--- config.mk ---
export PLATFORM = asap7
export DESIGN_NAME = flit_mux_rr
export DESIGN_NICKNAME = d
export VERILOG_FILES = /design/src/rtl/flit_mux_rr.sv
export SDC_FILE = /design/constraint.sdc
export NUM_CORES = 1
export LEC_CHECK = 0
export BUFFER_PORTS_ARGS = -buffer_cell BUFx2_ASAP7_75t_R
export CAP_MARGIN = 10
export CORE_MARGIN = 1.5
export CORE_UTILIZATION = 53
export CORNER = TC
export DETAILED_ROUTE_END_ITERATION = 12
export PLACE_DENSITY = 0.91
export SLEW_MARGIN = 20
export SYNTH_ARGS = -nofsm -noshare
export SYNTH_HDL_FRONTEND = slang
export SYNTH_SLANG_ARGS = --single-unit
--- constraint.sdc ---
# times in ps, capacitances in fF
create_clock -name clk -period 580 [get_ports clk]
set_input_delay 116 -clock clk [delete_from_list [all_inputs] [get_ports clk]]
set_output_delay 116 -clock clk [all_outputs]
set_load 3 [all_outputs]
--- src/rtl/flit_mux_rr.sv ---
// N:1 wormhole flit mux: round-robin on HEAD flits, lock until TAIL, registered output.
// Optional FLIT_MUX_FORCE_SEL_EN adds force_en/force_sel to pin the IDLE-state grant.
module flit_mux_rr #(
    parameter int NIN   = 4,
    parameter int DATAW = 64,
    parameter int VCHW  = 2,
    parameter int TYPEW = 2
) (
    input  logic                          clk,
    input  logic                          rst_,
    input  logic [NIN*(TYPEW+DATAW)-1:0]  idata,
    input  logic [NIN-1:0]                ivalid,
    input  logic [NIN*VCHW-1:0]           ivch,
    output logic [NIN-1:0]                iready,
    output logic [TYPEW+DATAW-1:0]        odata,
    output logic                          ovalid,
    output logic [VCHW-1:0]               ovch,
    input  logic                          oready,
`ifdef FLIT_MUX_FORCE_SEL_EN
    input  logic [$clog2(NIN)-1:0]        force_sel,
    input  logic                          force_en,
`endif
    output logic [$clog2(NIN)-1:0]        owner,
    output logic                          locked
);

    localparam int FW   = TYPEW + DATAW;
    localparam int SELW = $clog2(NIN);

    localparam logic [TYPEW-1:0] T_NONE = TYPEW'(0);
    localparam logic [TYPEW-1:0] T_HEAD = TYPEW'(1);
    localparam logic [TYPEW-1:0] T_TAIL = TYPEW'(2);

    typedef enum logic {IDLE, LOCKED} state_t;

    state_t            state_q, state_d;
    logic [SELW-1:0]   owner_q, owner_d;
    logic [SELW-1:0]   rr_q, rr_d, rr_nxt;
    logic [SELW-1:0]   win, sel;
    logic              found;
    logic [NIN-1:0]    pvalid, head, grant;
    logic [FW-1:0]     flit;
    logic [VCHW-1:0]   vch;
    logic [TYPEW-1:0]  ftype;
    logic              can_load, xfer, upd_rr;
    int                idx;

`ifdef FLIT_MUX_FORCE_SEL_EN
    logic forced_q, forced_d;
    assign upd_rr = !forced_q;
`else
    assign upd_rr = 1'b1;
`endif

    assign can_load = !ovalid || oready;

    always_comb begin
        pvalid = '0;
        head   = '0;
        for (int k = 0; k < NIN; k++) begin
            pvalid[k] = ivalid[k] &&
                (idata[k*FW+DATAW +: TYPEW] != T_NONE);
            head[k]   = ivalid[k] &&
                (idata[k*FW+DATAW +: TYPEW] == T_HEAD);
        end
    end

    // First HEAD found scanning upward from rr_q, wrapping at NIN.
    always_comb begin
        found = 1'b0;
        win   = '0;
        idx   = 0;
`ifdef FLIT_MUX_FORCE_SEL_EN
        if (force_en) begin
            if (int'(force_sel) < NIN && head[force_sel]) begin
                found = 1'b1;
                win   = force_sel;
            end
        end else begin
`else
        begin
`endif
            for (int i = 0; i < NIN; i++) begin
                idx = int'(rr_q) + i;
                if (idx >= NIN) idx = idx - NIN;
                if (!found && head[idx]) begin
                    found = 1'b1;
                    win   = SELW'(idx);
                end
            end
        end
    end

    always_comb begin
        grant = '0;
        if (rst_) begin
            if (state_q == IDLE) begin
                if (found) grant[win] = can_load;
            end else begin
                grant[owner_q] = can_load && pvalid[owner_q];
            end
        end
    end

    assign iready = grant;
    assign xfer   = |grant;
    assign sel    = (state_q == IDLE) ? win : owner_q;
    assign flit   = idata[sel*FW +: FW];
    assign vch    = ivch[sel*VCHW +: VCHW];
    assign ftype  = flit[FW-1 -: TYPEW];
    assign rr_nxt = (owner_q == SELW'(NIN-1)) ? '0 : owner_q + 1'b1;

    always_comb begin
        state_d  = state_q;
        owner_d  = owner_q;
        rr_d     = rr_q;
`ifdef FLIT_MUX_FORCE_SEL_EN
        forced_d = forced_q;
`endif
        unique case (state_q)
            IDLE: begin
                if (xfer) begin
                    state_d  = LOCKED;
                    owner_d  = win;
`ifdef FLIT_MUX_FORCE_SEL_EN
                    forced_d = force_en;
`endif
                end
            end
            LOCKED: begin
                if (xfer && ftype == T_TAIL) begin
                    state_d = IDLE;
                    if (upd_rr) rr_d = rr_nxt;
                end
            end
            default: state_d = IDLE;
        endcase
    end

    always_ff @(posedge clk or negedge rst_) begin
        if (!rst_) begin
            state_q  <= IDLE;
            owner_q  <= '0;
            rr_q     <= '0;
`ifdef FLIT_MUX_FORCE_SEL_EN
            forced_q <= 1'b0;
`endif
            odata    <= '0;
            ovch     <= '0;
            ovalid   <= 1'b0;
        end else begin
            state_q  <= state_d;
            owner_q  <= owner_d;
            rr_q     <= rr_d;
`ifdef FLIT_MUX_FORCE_SEL_EN
            forced_q <= forced_d;
`endif
            if (xfer) begin
                odata  <= flit;
                ovch   <= vch;
                ovalid <= 1'b1;
            end else if (oready) begin
                ovalid <= 1'b0;
            end
        end
    end

    assign owner  = owner_q;
    assign locked = (state_q == LOCKED);

endmodule

==> impl_metrics.csv, run 1 <==
group,metric,value,unit
setup_path,critPathMaxStageDelay,97,ps
placement,post_dp_cell_area,121,um2
setup_path,path_class,"reg -> out",
cells_and_area,diodes,0,
setup_path,path_buf_inv,1,
synthesis,syn_inst,825,
clock_network,clock_sinks,74,
grt,grt_overflow,0,
sta,fin_crit_sh,83.6,%
sta,tightest_slew,230,ps
clock_network,cts.clk_slew.worst_paths,24,ps
sta,setup_violations,0,
route,top_layer,"M5",
power,peakVddDrop,0.00417,V
floorplanning,dieHeight,16.3,um
clock_network,post-cts-setup-buffer-count,0,
sta,clock.fmax,2060,MHz
synthesis,ys_ff_latch,74,
clock_network,htreeDepth,3,
floorplanning,rows,48,
sta,hold_viol,0,
route,drc,0,
clock_network,postCtsHoldBufs,0,
setup_path,worst_ep_required_time,464,ps
clock_network,cts_buffers,9,
floorplanning,io_pins,355,
power,power_density,11700,mW/mm2
sta,tns,0,ps
clock_network,cts_tree,"built",
sta,slew_viol_final,0,
synthesis,synth_cell_types,37,
grt,grt.total_usage,11.9,%
route,vias_per_cell,6.73,
grt,grt_pass1_vias,8194,
sta,slew-limit-headroom,28.2,%
grt,grt_max_degree,155,
placement,numPortBuffers,354,
power,p_total,1.43,mW
cells_and_area,final_cells,1313,
outcome,outcome,"completed",
route,wl_m3,1.16,mm
route,drt_iter0_markers,186,
route,routed_wl,2.72,mm
setup_path,critPathTopFamily,"compound AO/OA/AOI/OAI gates",
cells_and_area,area_growth,29.9,%
job,max_cap_viol_count,0,
sta,fin_skew,3.43,ps
placement,numPlacedInstances,1297,
synthesis,ys_warn_count,1,
clock_network,cts-root-buf,"BUFx4",
floorplanning,initial_core_util,54.8,%
cells_and_area,fin_util,71.2,%
floorplanning,chipWidth,16.3,um
setup_path,cpMaxStageDelayCell,"DFFASRHQNx1",
grt,grt_pass1_wl,4.07,mm
clock_network,clock_latency,63,ps
sta,fin_hold_ws,45.7,ps
route,wl_m4,444,um
cells_and_area,fin_nets,1491,
placement,place_congestion,0.575,
sta,min_period,485,ps
route,m2_length,795,um
clock_network,cts_max_path_buffers,2,
synthesis,synth.cell_area,94.4,um2
cells_and_area,drive_gt1_share,45.7,%
route,wire_per_inst,2.07,um
route,ant_nets,0,
clock_network,cts-resized-gates,0,
cells_and_area,layout_common_cells,"354 x BUFx2, 208 x INVx1, 137 x OA211x2",
setup_path,critPathLaunchType,"flip-flop",
power,p_leak,87.2,nW
route,dr.pass1.iters,4,
placement,dpl_worst_slack,89.5,ps
setup_path,cp-end-kind,"output port",
synthesis,yosysSeqAreaShare,29.7,%
route,vias,8836,
floorplanning,core_area,172,um2
setup_path,worst-path-max-fanout,8,
floorplanning,die_area,267,um2
setup_path,critical_path.cell_chain,"AND2x4 -> OA211x2 -> AO211x2 -> AND3x1 -> AO33x2 -> AND2x2 -> BUFx2",
synthesis,syn_area_per_cell,0.114,um2
placement,hpwl,2.22,mm
worst_hold_path,hold_class,"in -> async",
sta,setup_ws,94.9,ps
cells_and_area,final_area,123,um2
cells_and_area,final_common_cell,"BUFx2",
setup_path,worstPathArrival,369,ps
sta,grt_setup_unrepaired,"false",
cell type report:
type	instances	area, um2
Timing Repair Buffer	365	27.5
Tie cell	74	3.24
Sequential cell	74	28.1
Tap cell	96	2.80
Inverter	211	9.29
Clock buffer	11	1.33
Fill cell	931	49.5
Multi-Input combinational cell	477	50.0
Clock inverter	5	0.423
synthesized netlist by cell type:
cell type    instances  share of area [%]
BUFx2               32                2.5
XOR2x2               1               0.17
NOR2x2               1               0.15
BUFx12f              7                1.9
DFFASRHQNx1         74                 30
NOR3x1               2               0.34
BUFx10               1               0.22
OR3x1               72                6.7
OA31x2               6                1.4
OR2x2                6               0.56
NAND2x1            135                 13
AO221x1              1               0.15
BUFx6f               7                1.1
AND5x1               1               0.12
AND2x2              10               0.93
INVx2                2               0.12
NOR2x1               1              0.093
AND2x4               1               0.15
AND3x1               6               0.56
OA21x2               6               0.65
BUFx4f              10                1.2
AO211x2              2               0.49
AO21x1               4               0.37
INVx1              208                9.6
AND5x2               1               0.31
AOI21x1              3               0.37
OAI21x1             66                8.2
INVx3                1              0.077
AOI211x1             1               0.19
AND4x1               6               0.65
NAND3x1              2               0.34
AO33x2               1               0.15
OA211x2            137                 17
AO32x1               4               0.49
BUFx3                5               0.46
OR4x1                1               0.11
TIEHIx1              1              0.046
per-layer routing:
| layer | global-route usage [%] | vias up |
|---|---|---|
| M7 | 0 | - |
| M6 | 0 | 0 |
| M5 | 8.03 | 0 |
| M4 | 4.79 | 240 |
| M3 | 21.5 | 801 |
| M2 | 24.6 | 4399 |
| M1 | - | 3396 |
logic make-up (layout without fill, tap and decap cells):
group / Yosys count / in the layout / synth area share [%]
DFF: 74 / 74 / 29.7
xor gates and xnor gates: 1 / 1 / 0.170
buffers and inverters: 273 / 592 / 17.2
AOI/OAI and AO/OA: 231 / 231 / 29.3
other: 1 / 74 / 0.0463
and+or+nand+nor: 245 / 245 / 23.5
power by group:
part	internal, mW	leakage (nW)	total [mW]	switching [mW]
sequential	0.265	12.8	0.332	0.0667
clock	0.0464	2.17	0.103	0.0570
combinational	0.454	72.2	0.998	0.544
total	0.765	87.2	1.43	0.667
worst paths after layout:
path                                       start                     to  cells past startpoint  slack, ps
setup / recovery            owner[0]$_DFFE_PN0P_              iready[1]                      7         95
hold / removal                              rst_  odata[50]$_DFFE_PN0P_                      1         46
setup reg to reg                locked$_DFF_PN0_  odata[15]$_DFFE_PN0P_                      7        129
hold reg to reg            odata[31]$_DFFE_PN0P_  odata[31]$_DFFE_PN0P_                      1         55
max in group asynchronous                   rst_  odata[14]$_DFFE_PN0P_                      2        399
min in group clk           odata[31]$_DFFE_PN0P_  odata[31]$_DFFE_PN0P_                      1         55
worst reg2reg max path, stage by stage, from the launching register on:
cell	delay [ps]
DFFASRHQNx1	92
OA31x2	50
OA31x2	34
OR3x1	44
BUFx24	42
OA211x2	127
OR3x1	34
OAI21x1	11
flip-flops by register name, summed over array words and instances, names as in the netlist:
signal / count
owner: 2
rr_q: 2
locked: 1
ovch: 2
odata: 66
ovalid: 1
(Power assumes the default switching activity.)
==> run 2: changes to the inputs <==
--- a/config.mk
+++ b/config.mk
@@ -8,10 +8,10 @@
 export BUFFER_PORTS_ARGS = -buffer_cell BUFx2_ASAP7_75t_R
 export CAP_MARGIN = 10
 export CORE_MARGIN = 1.5
-export CORE_UTILIZATION = 53
+export CORE_UTILIZATION = 44
 export CORNER = TC
 export DETAILED_ROUTE_END_ITERATION = 12
-export PLACE_DENSITY = 0.91
+export PLACE_DENSITY = 0.81
 export SLEW_MARGIN = 20
 export SYNTH_ARGS = -nofsm -noshare
 export SYNTH_HDL_FRONTEND = slang
==> constraint.sdc (replaced) <==
# times in ps, capacitances in fF
create_clock -name clk -period 441 [get_ports clk]
set_input_delay 88.2 -clock clk [delete_from_list [all_inputs] [get_ports clk]]
set_output_delay 88.2 -clock clk [all_outputs]
set_load 3 [all_outputs]
==> run 2 against run 1 <==
Final area up 2.1%. Global-route usage down 1.4 points. Combinational power grew 36%. Wire length is 2.6% higher. Critical path depth unchanged. Clock skew up 1.2 ps. Non-clock buffer count is 19 higher. Clock-buffer cell count grew 1. Total power rose by 35%. Critical path type unchanged. Largest power group unchanged.
==> impl_metrics.csv, run 2 (synthesis gave the netlist of run 1 again) <==
group,metric,value,unit
setup_path,r2r-start,"locked$_DFF_PN0_",
placement,dpl_worst_slack,11.2,ps
setup_path,ff2ff_setup_slack,13,ps
cells_and_area,seqCellArea,28.1,um2
placement,numPortBuffers,354,
clock_network,cts_tree,"built",
floorplanning,rows,53,
cells_and_area,area_growth,32.6,%
setup_path,worstSetupPathDepth,7,
power,internal_power,1.04,mW
sta,slew-limit-headroom,24.6,%
power,p_leak,90.5,nW
floorplanning,initial_core_util,45.1,%
clock_network,clock_sinks,74,
clock_network,cts.clk_slew.worst_paths,26,ps
power,p_switching,0.889,mW
route,m2_length,863,um
route,drc,0,
floorplanning,chipWidth,17.6,um
setup_path,path_buf_inv,1,
cells_and_area,final_common_cell,"BUFx2",
placement,hpwl,2.25,mm
grt,grt_max_degree,110,
setup_path,critPathTopFamily,"compound AO/OA/AOI/OAI gates",
setup_path,worstPathArrival,347,ps
setup_path,path_class,"reg -> out",
worst_hold_path,hold_class,"in -> async",
grt,grt_pass1_vias,8152,
clock_network,cts_max_path_buffers,2,
grt,grt_overflow,0,
placement,place_congestion,0.573,
setup_path,cp-end-kind,"output port",
cells_and_area,multi_input_area,50.1,um2
sta,clock.fmax,2300,MHz
floorplanning,dieHeight,17.6,um
route,vias_per_cell,6.53,
route,vias,8765,
cells_and_area,drive_gt1_share,46.5,%
power,pwr-share-clk,7.5,%
sta,min_period,435,ps
floorplanning,io_pins,355,
sta,setup_violations,0,
setup_path,rr_worst_depth,8,
clock_network,htreeDepth,3,
sta,fin_hold_ws,16.4,ps
setup_path,worst_ep_required_time,353,ps
route,wl_m3,1.13,mm
cells_and_area,layout_common_cells,"353 x BUFx2, 208 x INVx1, 137 x OA211x2",
power,peakVddDrop,0.00453,V
sta,grt_setup_unrepaired,"true",
job,max_cap_viol_count,0,
floorplanning,core_area,209,um2
setup_path,cpMaxStageDelayCell,"DFFASRHQNx1",
sta,hold_viol,0,
route,wl_m4,420,um
setup_path,worst-path-max-fanout,4,
route,dr.pass1.iters,4,
cells_and_area,max_flop_register,"odata",
setup_path,critPathMaxStageDelay,82,ps
clock_network,postCtsHoldBufs,0,
sta,tns,0,ps
cells_and_area,diodes,0,
power,power_density,15400,mW/mm2
grt,grt_pass1_wl,4.11,mm
cells_and_area,largest_reg_flops,66,
route,routed_wl,2.79,mm
setup_path,crit_top_cell,"AND2x4",
sta,setup_ws,5.66,ps
power,power_frac_seq,22.3,%
power,swShare,46.0,%
sta,fin_skew,4.67,ps
route,drt_iter0_markers,229,
floorplanning,die_area,311,um2
sta,tightest_slew,241,ps
setup_path,critical_path.cell_chain,"AND2x4 -> OA211x2 -> AO211x2 -> AND3x1 -> AO33x2 -> AND2x4 -> BUFx6f",
grt,grt.total_usage,10.5,%
route,ant_nets,0,
cells_and_area,num-fill-cells,1238,
cells_and_area,fin_nets,1510,
outcome,outcome,"completed",
route,wire_per_inst,2.08,um
sta,fin_crit_sh,98.7,%
clock_network,cts_buffers,9,
clock_network,clock_latency,65,ps
setup_path,critPathLaunchType,"flip-flop",
power,p_total,1.93,mW
setup_path,timing.rr.end,"rr_q[1]$_DFFE_PN0P_",
clock_network,cts-root-buf,"BUFx4",
sta,slew_viol_final,0,
power,pwr-share-comb,70.3,%
## run 2: changes by cell type in the layout (fill, tap and decap cells not counted), sizes merged
| cell | delta |
|---|---|
| BUF | +20 |
| INV | -1 |
## run 2: per-layer routing
metal	share of wire (%)	global-route usage (%)	vias up
M1	-	-	3434
M2	31	21.9	4351
M3	40	17.7	729
M4	15	4.95	251
M5	14	8.05	0
M6	0	0	0
M7	0	0	-
## run 2: final cells by class
cell class                      instances  share of cell area [%]
Clock buffer                           12                    1.18
Clock inverter                          4                   0.314
Inverter                              211                    7.42
Multi-Input combinational cell        477                    40.0
Sequential cell                        74                    22.4
Tap cell                              106                    2.47
Tie cell                               74                    2.59
Timing Repair Buffer                  384                    23.6
## run 2: power by group through the flow
stage	logic, mW	clock network (mW)	registers (mW)
floorplan	1.16	0	0.423
global placement	1.33	0	0.438
detailed placement	1.35	0	0.440
CTS	1.35	0.146	0.433
global route	1.43	0.153	0.437
finish	1.36	0.144	0.430
## run 2: timing repair
item / in CTS / in global routing
endpoints found under the setup margin: 1 / 7
resized for setup: 0 / 3
setup buffers: 2 / 5
pin swaps: 1 / 3
cloned: 0 / 0
## run 2: worst max path at each step
stage / start / to / slack [ps]
2_1_floorplan: ivalid[3] / odata[10]$_DFFE_PN0P_ / 61
3_3_place_gp: idata[131] / odata[18]$_DFFE_PN0P_ / 15
3_5_place_dp: idata[131] / odata[15]$_DFFE_PN0P_ / 11
4_1_cts: rr_q[1]$_DFFE_PN0P_ / iready[1] / 1
5_1_grt: owner[0]$_DFFE_PN0P_ / iready[1] / -5
6_report: owner[0]$_DFFE_PN0P_ / iready[1] / 6
## run 2: metrics by stage
stage | instance area, um2 | instances | utilization (%)
floorplan | 97.6 | 898 | -
global placement | 123 | 1319 | 58.5
detailed placement | 123 | 1319 | 58.5
CTS | 125 | 1337 | 59.5
global route | 125 | 1342 | 59.8
finish | 125 | 1342 | 59.8
==> run 3: changes to the inputs <==
--- a/config.mk
+++ b/config.mk
@@ -7,6 +7,7 @@
 export LEC_CHECK = 0
 export BUFFER_PORTS_ARGS = -buffer_cell BUFx2_ASAP7_75t_R
 export CAP_MARGIN = 10
+export CORE_ASPECT_RATIO = 1.25
 export CORE_MARGIN = 1.5
 export CORE_UTILIZATION = 44
 export CORNER = TC
==> run 3 against run 2 <==
Global-route usage barely moved. Setup slack gained 6.0 ps. Register-to-register slack gained 10 ps. Clock power is 3% lower. Critical endpoint unchanged. Largest cell class unchanged.
==> impl_metrics.csv, run 3 (synthesis gave the netlist of run 1 again) <==
group,metric,value,unit
power,p_total,1.94,mW
power,p_leak,91.0,nW
sta,fin_hold_ws,53.9,ps
clock_network,cts_tree,"built",
cells_and_area,layout_common_cells,"353 x BUFx2, 208 x INVx1, 137 x OA211x2",
floorplanning,dieHeight,19.4,um
grt,grt_pass1_vias,8349,
floorplanning,rows,60,
clock_network,postCtsHoldBufs,0,
route,drt_iter0_markers,243,
clock_network,cts_buffers,9,
worst_hold_path,hold_class,"in -> reg",
route,vias,8949,
floorplanning,io_pins,355,
sta,hold_viol,0,
sta,slew-limit-headroom,55.1,%
setup_path,critPathTopFamily,"compound AO/OA/AOI/OAI gates",
job,max_cap_viol_count,0,
grt,grt_overflow,0,
route,routed_wl,2.85,mm
clock_network,clock_latency,64,ps
sta,grt_setup_unrepaired,"false",
placement,place_congestion,0.584,
route,vias_per_cell,6.60,
power,power_frac_seq,22.2,%
sta,tns,0,ps
route,dr.pass1.iters,4,
power,power_density,15400,mW/mm2
cells_and_area,area_growth,33.3,%
setup_path,worstPathArrival,341,ps
route,ant_nets,0,
floorplanning,core_area,212,um2
sta,setup_violations,0,
setup_path,ff2ff_setup_slack,24,ps
setup_path,critPathMaxStageDelay,63,ps
power,internal_power,1.05,mW
clock_network,cts-root-buf,"BUFx4",
sta,fin_crit_sh,97.3,%
cells_and_area,fin_nets,1511,
route,wire_per_inst,2.10,um
setup_path,cp-end-kind,"output port",
floorplanning,chipWidth,16.1,um
setup_path,worst-path-max-fanout,8,
cells_and_area,max_flop_register,"odata",
grt,grt_pass1_wl,4.20,mm
cells_and_area,fin_util,59.4,%
clock_network,clock_sinks,74,
clock_network,cts_max_path_buffers,2,
grt,grt.total_usage,10.5,%
sta,min_period,429,ps
power,peakVddDrop,0.00481,V
floorplanning,die_area,312,um2
clock_network,cts.clk_slew.worst_paths,24,ps
sta,clock.fmax,2330,MHz
setup_path,critical_path.cell_chain,"BUFx6f -> AND2x4 -> OA211x2 -> AO211x2 -> AND3x1 -> AO33x2 -> AND2x4 -> BUFx6f",
setup_path,path_class,"reg -> out",
placement,hpwl,2.33,mm
clock_network,htreeDepth,3,
grt,grt_max_degree,79,
floorplanning,initial_core_util,44.6,%
setup_path,cpMaxStageDelayCell,"DFFASRHQNx1",
sta,fin_skew,4.24,ps
sta,tightest_slew,144,ps
placement,numPortBuffers,354,
cells_and_area,largest_reg_flops,66,
outcome,outcome,"completed",
setup_path,critPathLaunchType,"flip-flop",
cells_and_area,final_common_cell,"BUFx2",
cells_and_area,diodes,0,
power,pwr-share-clk,7.1,%
route,drc,0,
power,p_switching,0.891,mW
power,swShare,45.9,%
setup_path,worst_ep_required_time,353,ps
setup_path,path_buf_inv,2,
power,pwr-share-comb,70.7,%
cells_and_area,drive_gt1_share,46.5,%
sta,slew_viol_final,0,
[run 3: changes by cell type in the layout (fill, tap and decap cells not counted)]
cell / before / now
INVx5: 1 / 0
BUFx6f: 13 / 20
BUFx3: 17 / 10
BUFx24: 1 / 0
BUFx10: 1 / 4
INVx6: 1 / 0
BUFx8: 2 / 1
INVx3: 1 / 2
[run 3: worst min-delay path, stage by stage]
cell and delay, ps:
BUFx2 13, OR2x2 22, NAND2x1 10
[run 3: path summary, 6_finish.rpt]
check                                           start                    end  cells after the start
worst min-delay path                           oready     ovalid$_DFFE_PN0P_                      3
worst max register to register    rr_q[0]$_DFFE_PN0P_  odata[22]$_DFFE_PN0P_                     10
worst min register to register  odata[56]$_DFFE_PN0P_  odata[56]$_DFFE_PN0P_                      1
max in group asynchronous                        rst_  odata[17]$_DFFE_PN0P_                      2
min in group asynchronous                        rst_  odata[63]$_DFFE_PN0P_                      2
worst max-delay path             owner[0]$_DFFE_PN0P_              iready[1]                      8
[run 3: power by group through the flow]
stage | Sequential [mW] | Clock, mW | Combinational, mW
floorplan | 0.423 | 0 | 1.16
global placement | 0.440 | 0 | 1.34
detailed placement | 0.442 | 0 | 1.36
CTS | 0.432 | 0.140 | 1.36
global route | 0.436 | 0.146 | 1.43
finish | 0.430 | 0.139 | 1.37
[run 3: timing repair]
item,in CTS,in global routing
hold endpoints to repair,0,0
resized for setup,0,3
pin swaps,0,1
endpoints found under the setup margin,1,1
setup buffers,1,5
[run 3: per-stage QoR]
stage | worst slack, ps | area [um2] | instances
floorplan | 60.9 | 97.6 | 898
global placement | 21.4 | 123 | 1335
detailed placement | 19.9 | 123 | 1335
CTS | 0.823 | 125 | 1351
global route | 0.0882 | 126 | 1356
finish | 11.7 | 126 | 1356
[run 3: area by class of cell]
type	count	area, um2
timing repair buffer	385	29.9
multi-input combinational	477	50.1
tap	120	3.50
inverter	211	9.29
fill	1220	85.8
clock inverter	3	0.248
clock buffer	12	1.50
sequential	74	28.1
tie	74	3.24
[run 3: layer usage]
metal	part of all wire, %	wire length [um]	GRT usage, %
M2	31	893	20.7
M3	44	1240	19.7
M4	12	340	4.30
M5	13	368	7.39
M6	0	0	0
M7	0	0	0
